File: config.mk
export PLATFORM = ihp-sg13g2
export DESIGN_NAME = mem_arbiter
export DESIGN_NICKNAME = d
export VERILOG_FILES = /design/src/rtl/mem_arb_pkg.sv /design/src/rtl/rr_arb2.sv /design/src/rtl/mem_arbiter.sv
export SDC_FILE = /design/constraint.sdc
export NUM_CORES = 1
export LEC_CHECK = 0
export ABC_AREA = 1
export BUFFER_PORTS_ARGS = -buffer_cell sg13g2_buf_2
export CAP_MARGIN = 0
export CELL_PAD_IN_SITES_DETAIL_PLACEMENT = 2
export CELL_PAD_IN_SITES_GLOBAL_PLACEMENT = 2
export CORE_ASPECT_RATIO = 0.6
export CORE_MARGIN = 25
export CORE_UTILIZATION = 32
export DETAILED_ROUTE_END_ITERATION = 6
export PLACE_DENSITY = 0.85
export SYNTH_ARGS = -nofsm -noshare
export SYNTH_HDL_FRONTEND = slang
export SYNTH_SLANG_ARGS = --single-unit
File: constraint.sdc
create_clock -name clock -period 1.32 [get_ports clock]
set_clock_uncertainty 0.1 [all_clocks]
set_input_delay 0.066 -clock clock [delete_from_list [all_inputs] [get_ports clock]]
set_output_delay 0.066 -clock clock [all_outputs]
set_load 0.005 [all_outputs]
File: src/rtl/mem_arb_pkg.sv
// Shared types for the two-port RAM arbiter: FSM state encoding and port indices.
package mem_arb_pkg;

  typedef enum logic [1:0] {
    IDLE   = 2'd0,
    ACCESS = 2'd1,
    DONE   = 2'd2
  } arb_state_t;

  localparam int PORT_CPU = 0;
  localparam int PORT_LDR = 1;

endpackage

File: src/rtl/rr_arb2.sv
// Two-way round-robin picker: a lone requester wins; on a tie the port that
// was not served last wins. Purely combinational, one-hot (or zero) result.
module rr_arb2 (
  input  logic [1:0] req,
  input  logic       last,
  output logic [1:0] pick
);

  always_comb begin
    pick = req;
    if (req == 2'b11) begin
      pick = last ? 2'b01 : 2'b10;
    end
  end

endmodule

File: src/rtl/mem_arbiter.sv
// Round-robin arbiter sharing one RAM between the cpu (port 0) and the loader
// (port 1). Each grant runs IDLE->ACCESS->DONE; ack pulses in DONE with rdata.
//
//   state  | meaning
//   IDLE   | waiting for a request; winner's address/data/we latched on grant
//   ACCESS | memory cycle; mem_we high for writes, rdata captured at the end
//   DONE   | owner's ack high, rdata stable; last updated, grant released
module mem_arbiter
  import mem_arb_pkg::*;
#(
  parameter int AW = 8,
  parameter int DW = 8
) (
  input  logic          clock,
  input  logic          reset,
  input  logic          req0,
  input  logic          we0,
  input  logic [AW-1:0] addr0,
  input  logic [DW-1:0] wdata0,
  output logic          ack0,
  input  logic          req1,
  input  logic          we1,
  input  logic [AW-1:0] addr1,
  input  logic [DW-1:0] wdata1,
  output logic          ack1,
  output logic [DW-1:0] rdata,
  output logic [1:0]    gnt,
  output logic [AW-1:0] mem_addr,
  output logic          mem_we,
  output logic [DW-1:0] mem_wdata,
  input  logic [DW-1:0] mem_rdata
);

  arb_state_t    state_q, state_d;
  logic [1:0]    gnt_q, gnt_d;
  logic [1:0]    ack_q, ack_d;
  logic [AW-1:0] addr_q, addr_d;
  logic [DW-1:0] wdata_q, wdata_d;
  logic [DW-1:0] rdata_q, rdata_d;
  logic          mem_we_q, mem_we_d;
  logic          last_q, last_d;
  logic [1:0]    pick;

  rr_arb2 u_pick (
    .req  ({req1, req0}),
    .last (last_q),
    .pick (pick)
  );

  always_ff @(posedge clock or posedge reset) begin
    if (reset) begin
      state_q  <= IDLE;
      gnt_q    <= 2'b00;
      ack_q    <= 2'b00;
      addr_q   <= '0;
      wdata_q  <= '0;
      rdata_q  <= '0;
      mem_we_q <= 1'b0;
      last_q   <= 1'b1;
    end else begin
      state_q  <= state_d;
      gnt_q    <= gnt_d;
      ack_q    <= ack_d;
      addr_q   <= addr_d;
      wdata_q  <= wdata_d;
      rdata_q  <= rdata_d;
      mem_we_q <= mem_we_d;
      last_q   <= last_d;
    end
  end

  always_comb begin
    state_d  = state_q;
    gnt_d    = gnt_q;
    ack_d    = 2'b00;
    addr_d   = addr_q;
    wdata_d  = wdata_q;
    rdata_d  = rdata_q;
    mem_we_d = 1'b0;
    last_d   = last_q;
    unique case (state_q)
      IDLE: begin
        if (pick != 2'b00) begin
          gnt_d   = pick;
          state_d = ACCESS;
          if (pick[PORT_LDR]) begin
            addr_d   = addr1;
            wdata_d  = wdata1;
            mem_we_d = we1;
          end else begin
            addr_d   = addr0;
            wdata_d  = wdata0;
            mem_we_d = we0;
          end
        end
      end
      ACCESS: begin
        // Read data is captured for writes too (returns the pre-write contents).
        rdata_d = mem_rdata;
        ack_d   = gnt_q;
        state_d = DONE;
      end
      DONE: begin
        last_d  = gnt_q[PORT_LDR];
        gnt_d   = 2'b00;
        state_d = IDLE;
      end
      default: begin
        gnt_d   = 2'b00;
        state_d = IDLE;
      end
    endcase
  end

  assign ack0      = ack_q[PORT_CPU];
  assign ack1      = ack_q[PORT_LDR];
  assign gnt       = gnt_q;
  assign rdata     = rdata_q;
  assign mem_addr  = addr_q;
  assign mem_wdata = wdata_q;
  assign mem_we    = mem_we_q;

endmodule

==> results of run 1 <==
-- critical path, cell delays in order --
cell           delay, ps
dlygate4sd3_1        350
buf_2                100
nand2_1              180
nand2_2              140
buf_1                200
nand2_1               90
nand3_1               60
nand2_1               50
-- layout by cell type (no fill, tap or decap) --
cell type / netlist / final
buf_2: 3 / 76
dfrbpq_1: 32 / 32
buf_1: 1 / 12
buf_4: 0 / 9
nand3_1: 33 / 33
nor2b_2: 1 / 1
a21oi_1: 2 / 2
nor2_2: 1 / 1
inv_8: 1 / 1
nand2_1: 57 / 57
nor2_1: 4 / 4
mux2_1: 8 / 8
dlygate4sd3_1: 0 / 14
inv_1: 39 / 39
o21ai_1: 3 / 3
nand2_2: 1 / 1
-- through the flow --
stage	worst slack (ps)	power [W]
global placement	233	0.00325
finish	105	0.00383
detailed placement	173	0.00331
floorplan	392	0.00284
global route	19.3	0.00408
CTS	107	0.00383
-- cells in the mapped netlist, drive strengths merged --
cell type	count	share of area, %
nand3	33	10
nor2b	1	0.44
inv	40	7.9
mux2	8	5.0
o21ai	3	0.93
a21oi	2	0.62
nand2	58	15
dfrbpq	32	54
buf	7	5.1
nor2	5	1.4
-- logic make-up (layout without fill, tap and decap cells) --
family,Yosys count,after routing,share of synthesized area (%)
AND/OR/NAND/NOR,97,97,26.7
buffers and inverters,47,151,13.0
AO/OA/AOI/OAI,5,5,1.56
flip-flops,32,32,53.8
multiplexers,8,8,4.98
-- how the worst max path moves through the flow --
stage / start / to / slack, ps / cells after the start
floorplan: reset / ack_q[0]$_DFF_PP0_ / 390 / 1
global placement: state_q[1]$_DFFE_PP0P_ / mem_wdata[4]$_DFFE_PP0P_ / 230 / 5
detailed placement: state_q[1]$_DFFE_PP0P_ / mem_wdata[0]$_DFFE_PP0P_ / 170 / 5
CTS: state_q[0]$_DFFE_PP0P_ / mem_addr[5]$_DFFE_PP0P_ / 110 / 5
global route: state_q[0]$_DFFE_PP0P_ / mem_wdata[3]$_DFFE_PP0P_ / 20 / 5
finish: req0 / mem_wdata[3]$_DFFE_PP0P_ / 110 / 8
-- flip-flops by register name, summed over array words and instances, names as in the netlist --
| name | flops |
|---|---|
| mem_we | 1 |
| mem_addr | 8 |
| mem_wdata | 8 |
| last_q | 1 |
| rdata | 8 |
| state_q | 2 |
| ack_q | 2 |
| gnt | 2 |
-- metal layers --
layer	up-vias	wire [um]
Metal4	0	114
Metal3	22	4230
Metal5	-	0
Metal1	808	-
Metal2	734	5070
-- cell type report --
class	instances	area, sq um	area share [%]
multi-input cells	110	967	24.8
inverters	40	230	5.91
clock buffers	9	131	3.35
flip-flops and latches	32	1570	40.2
repair buffers	102	1010	25.8
-- where the power goes --
part / internal [W] / switching, W
registers: 0.00195 / 0.000172
clock network: 0.000249 / 0.000235
logic: 0.000581 / 0.000640
==> impl_metrics.tcl, run 1 <==
set metrics [dict create \
    setup_tns_ps 0 \
    final_cell_count_no_fill 293 \
    cp.arrival_ps 1220 \
    avgViaCountPerCell 5.34 \
    hpwl_um 7090 \
    initialDrtViolationCount 49 \
    power.density_mw_per_mm2 982 \
    min_period_ps 1210 \
    slew-limit-headroom_pct 89.6 \
    cts_max_level 3 \
    io_pins 75 \
    regToRegStartpoint "state_q[0]$_DFFE_PP0P_" \
    top_usage_layer "Metal2" \
    drc 0 \
    hp-start "addr0[1]" \
    die_y_um 124 \
    metal3_usage_pct 9.78 \
    start_util_pct 33.1 \
    fanout_violations 0 \
    stdcell_area_sq_mm 0.00390 \
    globalplace.congestion 0.523 \
    status "complete, no violations" \
    area_growth_pct 33.9 \
    utilization_pct 44.4 \
    clk_pin_slew_worst_paths_ps 40 \
    seq_area_frac_synth_pct 53.8 \
    routed_wl_um 9420 \
    placed_area_sq_mm 0.00354 \
    use_metal2_pct 14.9 \
    netlist_area_sq_mm 0.00291 \
    clock_sinks 32 \
    numCtsBuffers 9 \
    clock_latency_ps 220 \
    worstMarginPinSlew_ps 261 \
    final-setup-viol-count 0 \
    ant_nets 0 \
    ys_types 16 \
    power.leakage_nw 319 \
    core_sq_mm 0.00879 \
    rows 19 \
    holdWs_ps 1.08 \
    grt_pass1_wl_um 14100 \
    rsz0062_at_grt "no" \
    synth-seq-cells 32 \
    crit_fanout 7 \
    port-buffer-count 74 \
    fillers 616 \
    ir_drop_v 0.0225 \
    cts_resized 0 \
    first_global_vias 1810 \
    ys_warn_count 1 \
    use_metal4_pct 0 \
    cts-hold-fix-buffers 14 \
    maxCapViolations 0 \
    fin_nets 341 \
    groute.usage.overall_pct 6.03 \
    cp-start-kind "input pin" \
    vias 1564 \
    r2r_slack_ps 130 \
    dr.pass1.iters 4 \
    layout-drive-gt1-share_pct 30.4 \
    required_ps 1320 \
    hold_depth 5 \
    die_w_um 173 \
    timing.final.hold_violations 0 \
    synth_cells 189 \
    antenna_found_initial 0 \
    grt_max_degree 9 \
    clockBufferDepth 2 \
    maxSlewViolCount 0 \
    antenna_cells 0 \
    clock.fmax_mhz 823 \
    tap_cells 0 \
    cts_tree "done" \
    avgSynthCellArea_sq_um 15.4 \
    cts-root-buf "buf_4" \
    path_class "input pin to flip-flop" \
    hold_path.class "input pin to flip-flop" \
    holdPathEnd "mem_addr[1]$_DFFE_PP0P_" \
    period_share_pct 92.0 \
    reg2reg_depth 5 \
    gr-total-overflow 0 \
    drt-wirelength-per-cell_um 32.1 \
    dp.cells 270 \
    crit_path_end_kind "flip-flop" \
    syn-num-nets 235 \
    die_area_sq_mm 0.0215 \
    cts_setup_buffers 0 \
    r2r_end "mem_wdata[0]$_DFFE_PP0P_" \
]
No activity file was read; power rests on OpenSTA's default activity.
==> run 2: changes to the inputs <==
==> constraint.sdc (replaced) <==
create_clock -name clock -period 1.52 [get_ports clock]
set_clock_uncertainty 0.1 [all_clocks]
set_input_delay 0.076 -clock clock [delete_from_list [all_inputs] [get_ports clock]]
set_output_delay 0.076 -clock clock [all_outputs]
set_load 0.005 [all_outputs]
==> impl_metrics.tcl, run 2 (synthesized netlist as in run 1, its figures left out) <==
set metrics [dict create \
    die_y_um 124 \
    clock.fmax_mhz 727 \
    maxCapViolations 0 \
    port-buffer-count 74 \
    layout-drive-gt1-share_pct 29.9 \
    wl_metal2_um 4410 \
    rows 19 \
    fillers 606 \
    fanout_violations 0 \
    place_ws_ps 307 \
    wl_metal4_um 31 \
    clock_latency_ps 220 \
    antenna_found_initial 0 \
    cts_setup_buffers 0 \
    gr-total-overflow 0 \
    drc 0 \
    crit_fanout 8 \
    worstMarginPinSlew_ps 253 \
    slew-limit-headroom_pct 89.9 \
    final_common_cell "buf_2" \
    power.density_mw_per_mm2 841 \
    die_w_um 173 \
    period_share_pct 90.5 \
    highest_layer "Metal4" \
    grt_pass1_wl_um 13000 \
    maxSlewViolCount 0 \
    drt-wirelength-per-cell_um 29.3 \
    required_ps 1530 \
    path_class "flip-flop to flip-flop" \
    clockBufferDepth 2 \
    dr.pass1.iters 4 \
    ant_nets 0 \
    clock_sinks 32 \
    groute.usage.overall_pct 5.50 \
    first_global_vias 1766 \
    power_w 0.00329 \
    grt_max_degree 9 \
    setup_slack_ps 145 \
    mostFrequentLayoutCells "74 x buf_2, 56 x nand2_1, 39 x inv_1, 33 x nand3_1, 32 x dfrbpq_1" \
    ir_drop_v 0.00664 \
    antenna_cells 0 \
    multiInputGateArea_sq_um 971 \
    cp-start-kind "flip-flop" \
    power.leakage_nw 319 \
    min_period_ps 1380 \
    cts_max_level 3 \
    crit_path_end_kind "flip-flop" \
    io_pins 75 \
    tap_cells 0 \
    die_area_sq_mm 0.0215 \
    cts_tree "done" \
    timing.final.hold_violations 0 \
    initialDrtViolationCount 45 \
    hpwl_um 6820 \
    vias 1523 \
    fin_nets 342 \
    cts-root-buf "buf_4" \
    area_growth_pct 34.4 \
    rsz0062_at_grt "no" \
    setup_tns_ps 0 \
    cp.arrival_ps 1380 \
    avgViaCountPerCell 5.18 \
    clk_pin_slew_worst_paths_ps 40 \
    ff_latch_area_sq_mm 0.00157 \
    final-setup-viol-count 0 \
    hold_path.class "input pin to flip-flop" \
    core_sq_mm 0.00879 \
    numCtsBuffers 9 \
    metal3_length_um 4170 \
    globalplace.congestion 0.515 \
    start_util_pct 33.1 \
    status "complete, no violations" \
    routed_wl_um 8610 \
]
run 2: cell count changes in the layout (fill, tap and decap cells not counted), sizes merged:
cell	delta
dlygate4sd3	+1
run 2: worst max-delay path, stage by stage (launching register included):
cell and delay, ps:
dfrbpq_1 190, inv_1 40, nand2_2 110, nand2_2 90, buf_1 190, nand2_1 90
a21oi_1 70, dlygate4sd3_1 370
run 2: worst paths after layout:
check                           slack [ps]  depth (start not counted)                       end                from
worst min-delay path                    10                          5   mem_addr[0]$_DFFE_PP0P_            addr0[0]
min in group asynchronous               90                          2  mem_wdata[7]$_DFFE_PP0P_               reset
worst max register to register         140                          7          mem_we$_DFF_PP0_  last_q$_DFFE_PP1P_
max in group asynchronous              750                          4        ack_q[0]$_DFF_PP0_               reset
worst max-delay path                   140                          7          mem_we$_DFF_PP0_  last_q$_DFFE_PP1P_
worst min register to register         190                          2        ack_q[0]$_DFF_PP0_  gnt[0]$_DFFE_PP0P_
run 2: what timing repair did:
action	4_1_cts	5_1_grt
hold buffers	15	0
setup endpoints to repair	0	1
endpoints found under the hold margin	14	0
gates resized for setup	0	1
run 2: power breakdown:
part	switching (W)	total [W]	internal (W)
clock network	0.000196	0.000412	0.000216
registers	0.000139	0.00184	0.00170
logic	0.000536	0.00104	0.000508
run 2: through the flow:
stage          hold WS (ps)  std cells  util (%)  area (sq um)
3_3_place_gp            159        270      40.2          3540
2_1_floorplan          80.6        189         -          2910
6_report               9.63        294      44.6          3920
4_1_cts               0.204        294      44.5          3910
5_1_grt                7.81        294      44.6          3920
3_5_place_dp            164        270      40.2          3540
run 2: final cells by class:
| class | instances | area share (%) |
|---|---|---|
| Sequential cell | 32 | 40.0 |
| Multi-Input combinational cell | 110 | 24.8 |
| Inverter | 40 | 5.88 |
| Timing Repair Buffer | 103 | 26.0 |
| Clock buffer | 9 | 3.33 |
run 2: routing by layer:
layer | track usage, % | vias to the layer above
Metal1 | - | 815
Metal2 | 12.8 | 704
Metal3 | 9.54 | 4
Metal4 | 0 | 0
Metal5 | 0 | -
==> run 3: changes to the inputs <==
--- a/config.mk
+++ b/config.mk
@@ -12,9 +12,9 @@
 export CELL_PAD_IN_SITES_GLOBAL_PLACEMENT = 2
 export CORE_ASPECT_RATIO = 0.6
 export CORE_MARGIN = 25
-export CORE_UTILIZATION = 32
+export CORE_UTILIZATION = 29
 export DETAILED_ROUTE_END_ITERATION = 6
-export PLACE_DENSITY = 0.85
+export PLACE_DENSITY = 0.78
 export SYNTH_ARGS = -nofsm -noshare
 export SYNTH_HDL_FRONTEND = slang
 export SYNTH_SLANG_ARGS = --single-unit
==> constraint.sdc (replaced) <==
create_clock -name clock -period 1.3 [get_ports clock]
set_clock_uncertainty 0.1 [all_clocks]
set_input_delay 0.065 -clock clock [delete_from_list [all_inputs] [get_ports clock]]
set_output_delay 0.065 -clock clock [all_outputs]
set_load 0.005 [all_outputs]
==> impl_metrics.tcl, run 3 (synthesized netlist as in run 1, its figures left out) <==
set metrics [dict create \
    groute.usage.overall_pct 5.12 \
    grt_pass1_wl_um 12500 \
    cts-root-buf "buf_4" \
    clock.fmax_mhz 857 \
    start_util_pct 30.0 \
    antenna_found_initial 0 \
    setup_tns_ps 0 \
    final-setup-viol-count 0 \
    area_growth_pct 39.7 \
    grt_max_degree 9 \
    switching_power_w 0.000997 \
    fillers 662 \
    utilization_pct 41.9 \
    clkPwrFrac_pct 12.5 \
    fin_nets 351 \
    worstMarginPinSlew_ps 256 \
    port-buffer-count 74 \
    globalplace.congestion 0.503 \
    clock_latency_ps 220 \
    vias 1497 \
    drc 0 \
    stdcell_area_sq_mm 0.00407 \
    avgViaCountPerCell 4.94 \
    die_y_um 128 \
    holdWs_ps 8.64 \
    hpwl_um 6720 \
    clk_pin_slew_worst_paths_ps 40 \
    ir_drop_v 0.0288 \
    cp-start-kind "input pin" \
    rows 20 \
    tap_cells 0 \
    multiInputGateArea_sq_um 967 \
    ff_latch_area_sq_mm 0.00157 \
    routed_wl_um 8380 \
    clock_sinks 32 \
    pwr-share-seq_pct 55.8 \
    dp.cells 271 \
    swShare_pct 26.0 \
    core_sq_mm 0.00973 \
    io_pins 75 \
    initialDrtViolationCount 39 \
    final_common_cell "buf_2" \
    path_class "input pin to flip-flop" \
    clockBufferDepth 2 \
    cts_tree "done" \
    dr.pass1.iters 4 \
    crit_fanout 7 \
    status "complete, no violations" \
    fanout_violations 0 \
    timing.final.hold_violations 0 \
    mostFrequentLayoutCells "76 x buf_2, 57 x nand2_1, 39 x inv_1, 33 x nand3_1, 32 x dfrbpq_1" \
    gr-total-overflow 0 \
    placed_area_sq_mm 0.00357 \
    required_ps 1310 \
    maxSlewViolCount 0 \
    slew-limit-headroom_pct 89.8 \
    antenna_cells 0 \
    min_period_ps 1170 \
    first_global_vias 1822 \
    maxCapViolations 0 \
    power.density_mw_per_mm2 943 \
    die_area_sq_mm 0.0229 \
    final_cell_count_no_fill 303 \
    cts_setup_buffers 0 \
    layout-drive-gt1-share_pct 29.7 \
    p_comb_share_pct 31.7 \
    period_share_pct 89.7 \
    die_w_um 179 \
    power.leakage_nw 371 \
    cp.arrival_ps 1170 \
    crit_path_end_kind "flip-flop" \
    ant_nets 0 \
    p_int_w 0.00284 \
    cts_max_level 3 \
    drt-wirelength-per-cell_um 27.6 \
    rsz0062_at_grt "no" \
    hold_path.class "input pin to flip-flop" \
    numCtsBuffers 9 \
]
## run 3: worst max-delay path: stages
cell	delay, ps
dlygate4sd3_1	360
buf_2	100
nand2_1	60
buf_1	140
buf_1	210
nand3_1	100
nand3_1	70
nand2_1	60
## run 3: path summary, 6_finish.rpt
kind                                          from                        to  slack, ps  cells past startpoint
max                                           req0  mem_wdata[5]$_DFFE_PP0P_        130                      8
max in group asynchronous                    reset        gnt[1]$_DFFE_PP0P_        700                      3
min                                       addr1[7]   mem_addr[7]$_DFFE_PP0P_          9                      5
max reg2reg                 state_q[1]$_DFFE_PP0P_  mem_wdata[5]$_DFFE_PP0P_        150                      5
min reg2reg                mem_addr[3]$_DFFE_PP0P_   mem_addr[3]$_DFFE_PP0P_        200                      2
min in group asynchronous                    reset      rdata[3]$_DFFE_PP0P_        100                      2
## run 3: power by group through the flow
stage / sequential (W) / combinational [W] / clock [W]
5_1_grt: 0.00219 / 0.00139 / 0.000533
3_3_place_gp: 0.00215 / 0.00116 / 0
6_report: 0.00214 / 0.00122 / 0.000481
4_1_cts: 0.00215 / 0.00125 / 0.000495
2_1_floorplan: 0.00213 / 0.000754 / 0
3_5_place_dp: 0.00216 / 0.00120 / 0
## run 3: per-layer routing
metal	global-route usage [%]	vias to the layer above	wire [um]
Metal1	-	834	-
Metal2	11.3	659	4160
Metal3	9.32	4	4200
Metal4	0	0	13
Metal5	0	-	0
## run 3: through the flow
stage	total power, W	setup slack [ps]
2_1_floorplan	0.00289	373
3_3_place_gp	0.00332	226
3_5_place_dp	0.00336	170
4_1_cts	0.00390	142
5_1_grt	0.00411	36.5
6_report	0.00384	134
## run 3: cell type report
class	count	share of cell area [%]
multi-input combinational	110	23.8
clock buffer	9	3.21
timing repair buffer	112	28.9
sequential	32	38.5
inverter	40	5.66
## run 3: what timing repair did
item                                   in CTS  in global routing
endpoints found under the hold margin      22                  0
hold buffers                               23                  0
gates resized for setup                     0                  0
